$ cat config.mk
export PLATFORM = ihp-sg13g2
export DESIGN_NAME = cpu_fetch_unit
export DESIGN_NICKNAME = d
export VERILOG_FILES = /design/src/rtl/cpu_fetch_unit.sv
export SDC_FILE = /design/constraint.sdc
export NUM_CORES = 1
export LEC_CHECK = 0
export BUFFER_PORTS_ARGS = -buffer_cell sg13g2_buf_4
export CAP_MARGIN = 0
export CORE_MARGIN = 30
export CORE_UTILIZATION = 53
export CTS_BUF_LIST = sg13g2_buf_8
export DETAILED_ROUTE_END_ITERATION = 16
export PLACE_DENSITY = 0.83
export SYNTH_ARGS = -nofsm -noshare
export SYNTH_HDL_FRONTEND = slang
export SYNTH_SLANG_ARGS = --single-unit
export TNS_END_PERCENT = 100
$ cat constraint.sdc
create_clock -name clk -period 1.6 [get_ports clk]
set_clock_uncertainty 0.15 [all_clocks]
set_input_delay 0.08 -clock clk [delete_from_list [all_inputs] [get_ports clk]]
set_output_delay 0.08 -clock clk [all_outputs]
set_load 0.02 [all_outputs]
$ cat src/rtl/cpu_fetch_unit.sv
// Instruction fetch / data access sequencer sharing one single-port RAM.
// Fetches into ir, serves load/store requests between instructions, supports halt/restart.
module cpu_fetch_unit #(
  parameter int ADDR_W  = 8,
  parameter int DATA_W  = 16,
  parameter int RAM_LAT = 1
) (
  input  logic              clk,
  input  logic              rst_n,
  input  logic [ADDR_W-1:0] start_pc,
  input  logic [DATA_W-1:0] ram_r_data,
  input  logic              next_req,
  input  logic              br_en,
  input  logic              br_rel,
  input  logic [ADDR_W-1:0] br_off,
  input  logic              mem_req,
  input  logic              mem_we,
  input  logic [ADDR_W-1:0] mem_addr,
  input  logic [DATA_W-1:0] mem_wdata,
  input  logic              halt,
  input  logic              restart,
  output logic [ADDR_W-1:0] ram_addr,
  output logic              ram_w_en,
  output logic [DATA_W-1:0] ram_w_data,
  output logic [DATA_W-1:0] ir,
  output logic              ir_valid,
  output logic [ADDR_W-1:0] pc,
  output logic [DATA_W-1:0] mem_rdata,
  output logic              mem_done,
  output logic              halted
);

  localparam int LAT_W = (RAM_LAT < 1) ? 1 : $clog2(RAM_LAT + 1);
  localparam logic [LAT_W-1:0] LAT_MAX = LAT_W'(RAM_LAT);

  typedef enum logic [2:0] {
    LOAD_PC, FETCH, READY, MEM_RD, MEM_WR, HALT
  } state_t;

  state_t            state;
  logic [ADDR_W-1:0] dar;
  logic [DATA_W-1:0] wdata_q;
  logic [LAT_W-1:0]  lat_cnt;

  always_comb begin
    ram_addr = pc;
    if (state == MEM_RD || state == MEM_WR) ram_addr = dar;
  end

  assign ram_w_data = wdata_q;

  // ir_valid, ram_w_en, mem_done and halted are registered: each is set on the
  // edge entering the cycle in which it must be high.
  always_ff @(posedge clk or negedge rst_n) begin
    if (!rst_n) begin
      state     <= LOAD_PC;
      pc        <= '0;
      ir        <= '0;
      dar       <= '0;
      wdata_q   <= '0;
      mem_rdata <= '0;
      lat_cnt   <= '0;
      ir_valid  <= 1'b0;
      ram_w_en  <= 1'b0;
      mem_done  <= 1'b0;
      halted    <= 1'b0;
    end else begin
      ram_w_en <= 1'b0;
      mem_done <= 1'b0;
      case (state)
        LOAD_PC: begin
          pc      <= start_pc;
          lat_cnt <= '0;
          state   <= FETCH;
        end
        FETCH: begin
          if (lat_cnt == LAT_MAX) begin
            ir       <= ram_r_data;
            pc       <= pc + 1'b1;
            ir_valid <= 1'b1;
            state    <= READY;
          end else begin
            lat_cnt <= lat_cnt + 1'b1;
          end
        end
        READY: begin
          if (halt) begin
            ir_valid <= 1'b0;
            halted   <= 1'b1;
            state    <= HALT;
          end else if (mem_req) begin
            dar      <= mem_addr;
            wdata_q  <= mem_wdata;
            lat_cnt  <= '0;
            ir_valid <= 1'b0;
            if (mem_we) begin
              ram_w_en <= 1'b1;
              mem_done <= 1'b1;
              state    <= MEM_WR;
            end else begin
              state <= MEM_RD;
            end
          end else if (next_req) begin
            ir_valid <= 1'b0;
            lat_cnt  <= '0;
            state    <= FETCH;
            if (br_en) pc <= br_rel ? pc + br_off : br_off;
          end
        end
        MEM_RD: begin
          if (lat_cnt == LAT_MAX) begin
            mem_rdata <= ram_r_data;
            ir_valid  <= 1'b1;
            state     <= READY;
          end else begin
            lat_cnt  <= lat_cnt + 1'b1;
            // pulse lands in the final count cycle, when the data is captured
            mem_done <= (LAT_W'(lat_cnt + 1'b1) == LAT_MAX);
          end
        end
        MEM_WR: begin
          ir_valid <= 1'b1;
          state    <= READY;
        end
        HALT: begin
          if (restart) begin
            halted <= 1'b0;
            state  <= LOAD_PC;
          end
        end
        default: state <= LOAD_PC;
      endcase
    end
  end

endmodule

# Yosys cells after proc, flatten, opt, wreduce, memory -nomap -nowiden
# Index checks and enable logic that the tools add are counted.
[word_totals]
ff_bits = 72
in_bits = 65
wordCells = 77
[classes]
n_addsub = 3
eq_ne = 15
mux = 32
bitwise = 1
reduce_logical = 15
[op_table]
columns = ["cell", "count"]
rows = [
  ["$mux 8", 7],
  ["$pmux 8 s3", 1],
  ["$mux 3", 6],
  ["$pmux 3 s5", 1],
  ["$reduce_and 3->1", 5],
  ["$ne 2x2->1 const B", 7],
  ["$mux 1", 13],
  ["$reduce_bool 3->1", 3],
  ["$add 8x1->8 const B", 1],
  ["$add 8x8->8", 1],
  ["$eq 3x2->1 const B", 2],
  ["$eq 3x3->1 const B", 2],
  ["$pmux 1 s3", 2],
  ["$reduce_and 6->1", 1],
  ["$ne 4x4->1 const B", 1],
  ["$pmux 1 s2", 2],
  ["$reduce_and 2->1", 2],
  ["$eq 3x1->1 const B", 1],
  ["$logic_not 3->1", 1],
  ["$ne 3x3->1 const B", 1],
  ["$ne 2x1->1 const B", 1],
  ["$reduce_bool 2->1", 1],
  ["$reduce_or 2->1", 1],
  ["$add 1x1->1 const B", 1],
  ["other kinds (2)", 2],
]

# Logic depth before layout (Yosys ltp)
# Gate-level depths: netlist of the first run.
[depth]
depth_word = 7
depth_mapped = 9
depth_no_buf = 7

# Worst setup path after synthesis of the first run
# OpenSTA, ideal clock, no wires.
[synth_path]
path_type = "register -> register"
start = "register pc[0]"
end = "register pc[7]"
arrival_ps = 1144
setup_slack_ps = 172
path_stages_with_launch = 8
n_path_buf = 1
period_less_slack_ps = 1428
cell_sequence = "dfrbpq_1 > buf_8 > and4_1 > and2_2 > nand3_1 > a21o_1 > a221oi_1 > nand4_1"
[synth_via]
elab_chain_len = 7
word_cells_on_any_way = 9
classes_between = "add/sub: 2; mux: 7"
[synth_rtl]
columns = ["element", "line_no", "source"]
rows = [
  ["from (decl)", "27", "output logic [ADDR_W-1:0] pc,"],
  ["from (signal assigned)", "72", "pc <= start_pc;"],
  ["from (signal assigned)", "79", "pc <= pc + 1'b1;"],
  ["from (signal assigned)", "107", "if (br_en) pc <= br_rel ? pc + br_off : br_off;"],
  ["$add 8x8->8", "107", ""],
  ["$mux 8 (2 in a row)", "107", ""],
  ["$mux 8", "103", "end else if (next_req) begin"],
  ["$mux 8", "91", "end else if (mem_req) begin"],
  ["$mux 8", "87", "if (halt) begin"],
  ["$pmux 8 s3 (*)", "70", "case (state)"],
]
# Mark *: on every way between the ends. The rest lies on a longest branch, timed or not. The select of a mux whose other input is x is not followed.
# A chain may end at the register's enable or synchronous reset.

# Worst setup path in the final report of the first run
[layout_path]
start = "input br_off[0]"
end = "register pc[7]"
[layout_via]
elab_chain_len = 7
[layout_rtl]
columns = ["element", "line_no", "source"]
rows = [
  ["from (decl)", "15", "input logic [ADDR_W-1:0] br_off,"],
  ["$add 8x8->8", "107", ""],
  ["$mux 8 (2 in a row)", "107", ""],
  ["$mux 8", "103", ""],
  ["$mux 8", "91", ""],
  ["$mux 8", "87", ""],
  ["$pmux 8 s3", "70", ""],
]
# No other way between the ends. The select of a mux whose other input is x is not followed.

==> parameters.txt, run 1 <==
Parameter                              Value

Timing
  Final-report hold violation count ... 0
  Actual slew at the worst max-slew pin ... 0.308 ns
  Period minus WS final ... 1.52 ns
  Final cycle utilization of the critical path ... 0.951
  Final setup fails ... 0
  F_max ... 657 MHz
  RSZ-0062 raised after global routing ... true
  Pins over their fanout limit ... 1
  Max-slew violation count ... 0
  Max-Slew Margin vs Limit ... 0.877
  Fin Setup TNS ... 0 ns

Detailed routing
  WL final ... 18.8 mm
  Metal2 WL ... 10.4 mm
  DRC errors left ... 0
  First-pass iteration count of the detailed router ... 6
  Max layer used ... Metal5
  Detail-routed via count per cell ... 6.14
  Number of nets with antenna violations after routing ... 0
  Total length of routed Metal3 wires ... 7.84 mm
  Number of vias in the routed layout ... 3,457
  Length of routed Metal4 wiring ... 615 um
  1st-iter DRT viols ... 219
  Routed len/inst ... 33.5 um

Yosys
  Count of synthesis-stage warnings from yosys ... 1
  Syn Std Cell Area ... 0.00675 mm2
  Gate count of the mapped netlist ... 335
  Synthesis-stage register bit count ... 72
  Sequential cell area fraction in the yosys report ... 0.523
  Mean post-synth cell area ... 20.1 um2
  Number of unique standard cell types used by synthesis ... 38
  Synthesized netlist net count ... 400

Pwr
  P_sw ... 2.83 mW
  Internal Power ... 6.45 mW
  Switching portion of total power ... 0.305
  Ratio of total power to cell area ... 929 mW/mm2
  Clock share of power ... 0.137
  Relative contribution of combinational cells to total power ... 0.418
  Power share of the sequential group ... 0.445
  Power, Total ... 9.28 mW
  Static Leakage ... 258 nW
  Maximum ir drop on the vdd rail ... 10.6 mV

Floorplan
  Tap Count ... 0
  Area inside the core boundary ... 0.0123 mm2
  Die outline area ... 0.0299 mm2
  Initial standard-cell utilization of the core ... 0.548
  Io pins ... 133
  Number of cell rows ... 29
  Die width ... 173 um
  Vertical die dimension ... 173 um

Worst setup path
  Count of buffering cells on the critical path with inverters included ... 2
  Critical-path cell list ... dlygate4sd3_1 -> buf_4 -> nand3_1 -> a21oi_2 -> a221oi_1 -> nand3b_1 -> a21oi_1 -> or4_1 -> nand4_1
  Delay-heaviest family, CP ... simple AND/OR/NAND/NOR gates
  Standard cell with the maximum stage delay on the critical path ... sg13g2_dlygate4sd3_1
  WP data required ... 1.53 ns
  Critical path type ... in2reg
  Largest fanout of any net on the critical path ... 5
  Kind of end point of the critical path ... flip-flop
  Stage delay of the slowest cell on the critical path ... 0.35 ns
  Critical Path Start Type ... primary input
  Critical Path AT ... 1.45 ns

Global route
  Total global routing overflow ... 0
  Total Routing Usage GR ... 0.0834
  Global-route wire length before repair ... 28.0 mm
  Via count of the first global-routing pass ... 3,576
  Maximum number of pins on one net before global-route repair ... 17
  Number of antenna violations at the first check in global routing ... 0

Outcome
  Status ... finished, violations left
  Violations in the final reports ... max-fanout violations

Final layout
  Count of non-filler cells in the finished layout ... 563
  Top library cells by usage in the layout, fill and taps aside ... sg13g2_buf_4 (135), sg13g2_dfrbpq_1 (70), sg13g2_mux2_1 (64)
  Layout cell share with drive strength beyond 1 ... 0.320
  Synthesis-to-layout area growth ... 48.0%
  Fin nets ... 622
  Antenna diode count ... 0
  Area taken by flip-flops and latches ... 0.00353 mm2
  Footprint of the multi-input gates ... 0.00287 mm2
  Filler Cells Inserted ... 413
  Most common library cell in the layout ignoring fill and taps ... sg13g2_buf_4

Clocking
  Clock Path Buffers ... 2
  CTS tree ... built
  CTS Root Cell ... sg13g2_buf_8
  Sinks on the clock net ... 72
  Number of buffers created by CTS ... 17
  Insertion delay of the later-clocked pin in the worst-skew pair ... 0.22 ns
  Clock-pin slew on the worst setup and hold paths ... 0.03 ns
  Htree depth ... 4

Placement
  Final RePlAce weighted congestion ... 0.577
  Number of buffers added on ports ... 132
  Number of placed instances, taps included ... 485
  HPWL Detailed ... 13.7 mm

Job
  # Max-Cap Violations ... 0

Hold path
  Class of the tightest hold or removal check ... in2reg
-- power groups by stage --
| stage | logic [mW] | clock network [mW] | registers, mW |
|---|---|---|---|
| finish | 3.88 | 1.27 | 4.13 |
| global route | 4.16 | 1.35 | 4.20 |
| CTS | 3.82 | 1.27 | 4.09 |
| detailed placement | 3.69 | 0 | 4.10 |
| global placement | 3.60 | 0 | 4.07 |
| floorplan | 1.86 | 0 | 4.35 |
-- per-layer routing --
| layer | vias up | GRT usage |
|---|---|---|
| Metal1 | 1689 | - |
| Metal2 | 1651 | 0.222 |
| Metal3 | 113 | 0.122 |
| Metal4 | 4 | 0.00190 |
| Metal5 | - | 0 |
-- cells in the mapped netlist --
library cell | number | area [um2]
sg13g2_a21oi_1 | 14 | 127
sg13g2_nor2_2 | 3 | 32.7
sg13g2_a221oi_1 | 3 | 43.5
sg13g2_nor2_1 | 21 | 152
sg13g2_nand4_1 | 4 | 43.5
sg13g2_xnor2_1 | 4 | 58.1
sg13g2_nand2_2 | 4 | 43.5
sg13g2_or4_1 | 3 | 43.5
sg13g2_nand3b_1 | 2 | 25.4
sg13g2_nand2_1 | 26 | 189
sg13g2_nand2b_1 | 3 | 27.2
sg13g2_buf_16 | 1 | 45.4
sg13g2_nor4_2 | 1 | 21.8
sg13g2_mux2_1 | 64 | 1160
sg13g2_nor3_2 | 1 | 16.3
sg13g2_o21ai_1 | 22 | 200
sg13g2_a21o_1 | 5 | 63.5
sg13g2_or2_1 | 5 | 45.4
sg13g2_nor2b_2 | 1 | 12.7
sg13g2_buf_1 | 2 | 14.5
sg13g2_mux2_2 | 1 | 20.0
sg13g2_a21oi_2 | 2 | 29.0
sg13g2_buf_2 | 3 | 27.2
sg13g2_nor4_1 | 1 | 10.9
sg13g2_dfrbpq_1 | 72 | 3530
sg13g2_nor2b_1 | 2 | 18.1
sg13g2_inv_1 | 11 | 59.9
sg13g2_buf_8 | 6 | 142
sg13g2_xor2_1 | 7 | 102
sg13g2_nor3_1 | 7 | 63.5
sg13g2_and2_2 | 2 | 21.8
sg13g2_or3_1 | 2 | 25.4
sg13g2_nand3_1 | 6 | 54.4
sg13g2_and4_1 | 1 | 14.5
sg13g2_buf_4 | 5 | 72.6
sg13g2_and2_1 | 6 | 54.4
sg13g2_a22oi_1 | 8 | 86.8
sg13g2_and3_1 | 4 | 50.8
-- timing repair --
item / CTS / global route
pin swaps: 0 / 1
endpoints found under the hold margin: 65 / 1
hold buffers: 50 / 1
endpoints found under the setup margin: 5 / 9
setup buffers: 1 / 1
gates resized for setup: 2 / 6
-- final cells by class --
| type | instances | area share |
|---|---|---|
| timing repair buffer | 220 | 0.309 |
| multi-input combinational | 235 | 0.287 |
| sequential | 72 | 0.354 |
| clock buffer | 17 | 0.0402 |
| clock inverter | 8 | 0.00436 |
| inverter | 11 | 0.00618 |
-- kinds of logic (layout without fill, tap and decap cells) --
group,Yosys count,after routing,share of synthesized area
buffers and inverters,28,256,0.0535
multiplexers,65,65,0.175
XOR/XNOR,11,11,0.0237
AND/OR/NAND/NOR,105,105,0.143
flip-flops,72,72,0.523
AO/OA/AOI/OAI,54,54,0.0815
-- path summary, 6_finish.rpt --
path	start	to	slack [ns]	cells after the start
setup reg to reg	pc[2]$_DFFE_PN0P_	pc[7]$_DFFE_PN0P_	0.08	6
hold / removal	start_pc[6]	pc[6]$_DFFE_PN0P_	0.02	4
min in group asynchronous	rst_n	mem_rdata[9]$_DFFE_PN0P_	0.09	2
setup / recovery	br_off[0]	pc[7]$_DFFE_PN0P_	0.08	9
max in group asynchronous	rst_n	dar[5]$_DFFE_PN0P_	0.89	3
hold reg to reg	ir[7]$_DFFE_PN0P_	ir[7]$_DFFE_PN0P_	0.17	1
-- worst reg2reg max path, stage by stage, from the launching register on --
cell	delay [ns]
sg13g2_dfrbpq_1	0.26
sg13g2_and4_1	0.22
sg13g2_and2_2	0.15
sg13g2_nand3_1	0.13
sg13g2_a21o_1	0.16
sg13g2_a221oi_1	0.17
sg13g2_nand4_1	0.14
-- registers in the layout (all words and copies together), names as in the netlist --
signal      flops
mem_rdata      16
ram_w_data     16
dar             8
halted          1
ir_valid        1
state           3
ir             16
lat_cnt         1
mem_done        1
pc              8
ram_w_en        1
-- per-stage QoR --
step	worst slack, ns	area, um2	utilization	hold slack (ns)
global route	-0.0346	9990	0.811	0.0190
global placement	0.183	8670	0.704	0.125
floorplan	0.172	6750	-	0.0270
finish	0.0782	9990	0.811	0.0162
detailed placement	0.0867	8670	0.704	0.125
CTS	0.00972	9950	0.808	0.000362
No activity file was read; power rests on OpenSTA's default activity.
==> inputs of run 2 (changes only) <==
Settings changed: ABC_AREA from default to 1, CORE_UTILIZATION 53 to 52.
==> run 2 against run 1 <==
Compared with the run above: flip-flop and latch count is the same; register-to-register slack hardly changed; area after synthesis is 6.3% lower; combinational power shrank 1%; die area down 3.0%; the run still ends with max-fanout violations unresolved; critical path type unchanged; worst hold slack improved by 0.012 ns; via count up 3.1%; sequential share of layout area is 0.39 points higher; synthesized cell count rose by 12%.
==> parameters.txt, run 2 <==
Parameter                              Value

Outcome
  Status ... finished, violations left
  Violations in the final reports ... max-fanout violations

Worst setup path
  Critical path type ... in2reg
  Kind of end point of the critical path ... flip-flop
  Most prevalent standard cell on the critical path ... sg13g2_nand2_2
  Largest fanout of any net on the critical path ... 2
  Critical Path Start Type ... primary input
  Stage delay of the slowest cell on the critical path ... 0.36 ns
  Critical Path AT ... 1.53 ns
  Critical-path cell list ... dlygate4sd3_1 -> buf_4 -> nand2_1 -> inv_1 -> a21oi_2 -> nand2_2 -> nand3_1 -> nand2_2 -> nand2_2 -> nand2_2 -> nand2_2 -> nand2_2 -> nand2_2 -> nand3_1 -> nand2_2 -> nor3_1 -> nor2b_1 -> nand2_1 -> a21oi_2
  WP data required ... 1.55 ns
  Reg2reg path depth ... 16
  Worst setup path start ... br_off[1]
  RR Startpoint ... pc[1]$_DFFE_PN0P_
  Standard cell with the maximum stage delay on the critical path ... sg13g2_dlygate4sd3_1

Clocking
  Sinks on the clock net ... 72
  Clock Path Buffers ... 2
  Clock-pin slew on the worst setup and hold paths ... 0.03 ns
  Number of buffers created by CTS ... 17
  CTS Root Cell ... sg13g2_buf_8
  CTS tree ... built
  Htree depth ... 4
  Insertion delay of the later-clocked pin in the worst-skew pair ... 0.22 ns

Timing
  Worst hold slack across all endpoints ... 0.0281 ns
  Final cycle utilization of the critical path ... 0.984
  Period minus WS final ... 1.57 ns
  Pins over their fanout limit ... 1
  Max-Slew Margin vs Limit ... 0.904
  Final setup fails ... 0
  Final-report hold violation count ... 0
  F_max ... 635 MHz
  Fin Setup TNS ... 0 ns
  Max-slew violation count ... 0
  Actual slew at the worst max-slew pin ... 0.241 ns
  RSZ-0062 raised after global routing ... true

Global route
  Total Routing Usage GR ... 0.0846
  Total global routing overflow ... 0
  Global-route wire length before repair ... 26.6 mm
  Maximum number of pins on one net before global-route repair ... 17
  Number of antenna violations at the first check in global routing ... 0
  Via count of the first global-routing pass ... 3,581

Pwr
  Maximum ir drop on the vdd rail ... 12.7 mV
  Static Leakage ... 245 nW
  Relative contribution of combinational cells to total power ... 0.417
  Switching portion of total power ... 0.321
  Power share of the sequential group ... 0.441
  P_sw ... 2.95 mW
  Internal Power ... 6.24 mW
  Clock share of power ... 0.141
  Ratio of total power to cell area ... 930 mW/mm2
  Power, Total ... 9.19 mW

Final layout
  Footprint of the multi-input gates ... 0.00242 mm2
  Most common library cell in the layout ignoring fill and taps ... sg13g2_buf_4
  Fin nets ... 676
  Top library cells by usage in the layout, fill and taps aside ... sg13g2_buf_4 (133), sg13g2_dfrbpq_1 (70), sg13g2_nand2_1 (66)
  Synthesis-to-layout area growth ... 56.3%
  Post-layout utilization of the core ... 0.820
  Area taken by flip-flops and latches ... 0.00353 mm2
  Filler Cells Inserted ... 419
  Layout cell share with drive strength beyond 1 ... 0.301
  Antenna diode count ... 0

Detailed routing
  Max layer used ... Metal4
  Length of routed Metal4 wiring ... 951 um
  DRC errors left ... 0
  Detail-routed via count per cell ... 5.77
  Total length of routed Metal3 wires ... 6.74 mm
  1st-iter DRT viols ... 264
  First-pass iteration count of the detailed router ... 4
  Number of vias in the routed layout ... 3,563
  Number of nets with antenna violations after routing ... 0
  WL final ... 18.0 mm
  Routed len/inst ... 29.1 um
  Metal2 WL ... 10.3 mm

Placement
  HPWL Detailed ... 13.4 mm
  Final RePlAce weighted congestion ... 0.539
  Number of buffers added on ports ... 132

Yosys
  Gate count of the mapped netlist ... 374
  Count of synthesis-stage warnings from yosys ... 1
  Area share of the leading cell type in the synthesized netlist ... 0.558
  Synthesized netlist net count ... 439
  Mean post-synth cell area ... 16.9 um2
  Synthesis-stage register bit count ... 72
  Leading cell types by count after synthesis ... sg13g2_dfrbpq_1 (72), sg13g2_nand2_1 (66), sg13g2_o21ai_1 (54)
  Number of unique standard cell types used by synthesis ... 26
  Most area-consuming cells after synthesis ... sg13g2_dfrbpq_1 (56%), sg13g2_o21ai_1 (7.8%), sg13g2_nand2_1 (7.6%)
  Most area-hungry cell type in the Yosys netlist ... sg13g2_dfrbpq_1
  Cell with the most instances after synthesis ... sg13g2_dfrbpq_1
  Syn Std Cell Area ... 0.00632 mm2
  Flip-flop cell with the highest count after synthesis ... sg13g2_dfrbpq_1
  Sequential cell area fraction in the yosys report ... 0.558

Floorplan
  Die outline area ... 0.0290 mm2
  Number of cell rows ... 29
  Initial standard-cell utilization of the core ... 0.524
  Die width ... 170 um
  Tap Count ... 0
  Area inside the core boundary ... 0.0120 mm2
  Vertical die dimension ... 170 um
  Io pins ... 133

Hold path
  Class of the tightest hold or removal check ... in2reg
  Beginning of the worst hold path ... br_rel
  Hold Path Depth ... 4

Job
  # Max-Cap Violations ... 0
## run 2: cell count changes after synthesis, sizes merged, moves of 4 or more
cell / before / now
a21oi: 16 / 25
and2: 8 / 0
and3: 4 / 0
buf: 17 / 12
inv: 11 / 49
mux2: 65 / 24
nand2: 30 / 77
nand4: 4 / 0
nor3: 8 / 4
o21ai: 22 / 54
or2: 5 / 0
## run 2: kinds of logic after synthesis
logic type,Yosys count,synth area share
simple gates,113,0.143
compound gates,94,0.146
flops,72,0.558
buf+inv,61,0.0606
mux,24,0.0689
xor+xnor,10,0.0230
## run 2: power groups by stage
stage	sequential, mW	clock [mW]	combinational [mW]
2_1_floorplan	4.36	0	1.55
5_1_grt	4.13	1.38	4.17
3_5_place_dp	4.06	0	3.67
4_1_cts	4.05	1.30	3.79
6_report	4.06	1.30	3.83
3_3_place_gp	4.02	0	3.56
## run 2: metal layers
metal,global-route usage,up-vias
Metal1,-,1772
Metal2,0.236,1649
Metal4,0.00482,0
Metal5,0,-
Metal3,0.112,142
## run 2: layout make-up
| cell class | instances | share of cell area |
|---|---|---|
| Sequential cell | 72 | 0.357 |
| Timing Repair Buffer | 230 | 0.324 |
| Multi-Input combinational cell | 241 | 0.245 |
| Clock buffer | 17 | 0.0406 |
| Inverter | 49 | 0.0287 |
| Clock inverter | 8 | 0.00441 |
## run 2: final timing paths
path | end | slack (ns)
worst min-delay path | pc[2]$_DFFE_PN0P_ | 0.03
max in group asynchronous | mem_done$_DFF_PN0_ | 0.45
worst max register to register | pc[7]$_DFFE_PN0P_ | 0.08
min in group asynchronous | ir[9]$_DFFE_PN0P_ | 0.31
worst max-delay path | pc[7]$_DFFE_PN0P_ | 0.03
worst min register to register | ir[11]$_DFFE_PN0P_ | 0.14
## run 2: critical path: cells and delay by family
kind | cells | cell delay [ns]
and+or+nand+nor | 14 | 0.81
buffers and inverters | 3 | 0.49
AOI/OAI and AO/OA | 2 | 0.16
## run 2: repair_timing
action                                  4_1_cts  5_1_grt
endpoints found under the setup margin        4       13
hold buffers                                 59        0
resized for setup                             1        6
setup buffers                                 0        6
endpoints found under the hold margin        74        0
pin swaps                                     0        3
## run 2: stage by stage
stage	setup WS, ns	cells	area (um2)
3_5_place_dp	0.0528	527	8400
2_1_floorplan	0.121	374	6320
5_1_grt	-0.0959	617	9880
3_3_place_gp	0.118	527	8400
4_1_cts	0.0204	611	9810
6_report	0.0264	617	9880
==> inputs of run 3 (changes only) <==
Settings changed: PLACE_DENSITY 0.83 to default, PLACE_DENSITY_LB_ADDON from default to 0.08, SETUP_SLACK_MARGIN from default to 0.02.
==> run 3 against run 2 <==
Compared with the run above: final cell count up 0.32%; setup slack improved by 0.031 ns; the flow still finishes with violations (max-fanout violations); routed wire length down 2.1%; count of clock-buffer cells in the layout is the same; utilization up 0.38 points; non-clock buffer count grew 2; worst hold slack worse by 0.011 ns.
==> parameters.txt, run 3 (same netlist as run 2, synthesis figures left out) <==
Parameter                              Value

Pwr
  Switching portion of total power ... 0.320
  P_sw ... 2.95 mW
  Internal Power ... 6.27 mW
  Maximum ir drop on the vdd rail ... 11.5 mV
  Power share of the sequential group ... 0.440
  Power, Total ... 9.22 mW
  Clock share of power ... 0.140
  Ratio of total power to cell area ... 929 mW/mm2
  Relative contribution of combinational cells to total power ... 0.420
  Static Leakage ... 241 nW

Clocking
  CTS tree ... built
  Number of buffers created by CTS ... 17
  Htree depth ... 4
  Clock Path Buffers ... 2
  Clock-pin slew on the worst setup and hold paths ... 0.03 ns
  CTS Root Cell ... sg13g2_buf_8
  Sinks on the clock net ... 72
  Insertion delay of the later-clocked pin in the worst-skew pair ... 0.23 ns

Detailed routing
  DRC errors left ... 0
  1st-iter DRT viols ... 201
  Length of routed Metal4 wiring ... 478 um
  Total length of routed Metal3 wires ... 7.37 mm
  Number of vias in the routed layout ... 3,503
  Number of nets with antenna violations after routing ... 0
  Detail-routed via count per cell ... 5.66
  First-pass iteration count of the detailed router ... 5
  Metal2 WL ... 9.73 mm
  Routed len/inst ... 28.4 um
  WL final ... 17.6 mm

Final layout
  Footprint of the multi-input gates ... 0.00243 mm2
  Area taken by flip-flops and latches ... 0.00353 mm2
  Top library cells by usage in the layout, fill and taps aside ... sg13g2_buf_4 (134), sg13g2_dfrbpq_1 (70), sg13g2_nand2_1 (66)
  Antenna diode count ... 0
  Synthesis-to-layout area growth ... 57.1%
  Post-layout utilization of the core ... 0.824
  Count of non-filler cells in the finished layout ... 619
  Fin nets ... 678
  Final standard cell area without fillers ... 0.00992 mm2
  Filler Cells Inserted ... 421
  Layout cell share with drive strength beyond 1 ... 0.309
  Most common library cell in the layout ignoring fill and taps ... sg13g2_buf_4

Timing
  Post-route worst setup slack ... 0.0574 ns
  Final-report hold violation count ... 0
  Final setup fails ... 0
  Max-slew violation count ... 0
  Worst hold slack across all endpoints ... 0.0168 ns
  Max-Slew Margin vs Limit ... 0.895
  Period minus WS final ... 1.54 ns
  Final cycle utilization of the critical path ... 0.964
  Actual slew at the worst max-slew pin ... 0.265 ns
  F_max ... 648 MHz
  Pins over their fanout limit ... 1
  RSZ-0062 raised after global routing ... true
  Fin Setup TNS ... 0 ns

Placement
  Worst setup slack before clock tree synthesis ... 0.0544 ns
  Number of buffers added on ports ... 132
  Number of placed instances, taps included ... 529
  HPWL Detailed ... 12.9 mm
  Final RePlAce weighted congestion ... 0.536
  Post-Place Cell Area ... 0.00843 mm2

Floorplan
  Number of cell rows ... 29
  Area inside the core boundary ... 0.0120 mm2
  Initial standard-cell utilization of the core ... 0.524
  Vertical die dimension ... 170 um
  Io pins ... 133
  Die width ... 170 um
  Die outline area ... 0.0290 mm2
  Tap Count ... 0

Worst setup path
  Critical Path AT ... 1.50 ns
  WP data required ... 1.56 ns
  Critical path type ... reg2reg
  Critical Path Start Type ... flip-flop
  Largest fanout of any net on the critical path ... 8
  Kind of end point of the critical path ... flip-flop

Global route
  Total Routing Usage GR ... 0.0833
  Total global routing overflow ... 0
  Via count of the first global-routing pass ... 3,643
  Number of antenna violations at the first check in global routing ... 0
  Global-route wire length before repair ... 26.7 mm
  Maximum number of pins on one net before global-route repair ... 17

Outcome
  Status ... finished, violations left
  Violations in the final reports ... max-fanout violations

Job
  # Max-Cap Violations ... 0

Hold path
  Class of the tightest hold or removal check ... in2reg
run 3: cell types whose count changed in the layout (fill, tap and decap cells not counted):
cell / previous run / this run
sg13g2_buf_4: 133 / 134
sg13g2_nor2_1: 18 / 17
sg13g2_buf_8: 18 / 19
sg13g2_nor2_2: 4 / 5
sg13g2_inv_2: 6 / 8
sg13g2_inv_1: 50 / 48
run 3: final timing paths:
kind,startpoint,endpoint,slack (ns),cells after the start
worst max register to register,state[1]$_DFFE_PN0P_,ram_w_data[10]$_DFFE_PN0P_,0.06,7
worst min-delay path,br_off[1],pc[1]$_DFFE_PN0P_,0.02,5
min in group asynchronous,rst_n,ram_w_data[14]$_DFFE_PN0P_,0.30,2
max in group asynchronous,rst_n,ram_w_data[9]$_DFFE_PN0P_,0.47,4
worst max-delay path,state[1]$_DFFE_PN0P_,ram_w_data[10]$_DFFE_PN0P_,0.06,7
worst min register to register,halted$_DFFE_PN0P_,halted$_DFFE_PN0P_,0.14,2
run 3: area by class of cell:
class | instances | share of cell area
Multi-Input combinational cell | 241 | 0.244
Timing Repair Buffer | 232 | 0.326
Inverter | 49 | 0.0289
Clock inverter | 8 | 0.00439
Sequential cell | 72 | 0.356
Clock buffer | 17 | 0.0404
run 3: worst max-delay path, stage by stage (launching register included):
cell and delay, ns:
sg13g2_dfrbpq_1 0.24, sg13g2_inv_1 0.09, sg13g2_nor2_1 0.14, sg13g2_nand2_2 0.14, sg13g2_nor3_2 0.12, sg13g2_buf_8 0.12
sg13g2_buf_1 0.21, sg13g2_mux2_1 0.22
run 3: metal layers:
layer / part of all wire / track usage
Metal5: 0 / 0
Metal4: 0.027 / 0.000777
Metal3: 0.42 / 0.123
Metal2: 0.55 / 0.221
run 3: what timing repair did:
action,in CTS,in global routing
setup buffers,3,3
gates cloned,0,0
hold buffers,60,0
hold endpoints to repair,72,0
endpoints found under the setup margin,7,12
resized for setup,3,8
pin swaps,1,5
run 3: power groups by stage:
stage,combinational (mW),clock [mW],sequential (mW)
global route,4.21,1.36,4.13
finish,3.88,1.29,4.05
detailed placement,3.67,0,4.04
floorplan,1.55,0,4.36
global placement,3.60,0,4.03
CTS,3.82,1.29,4.03
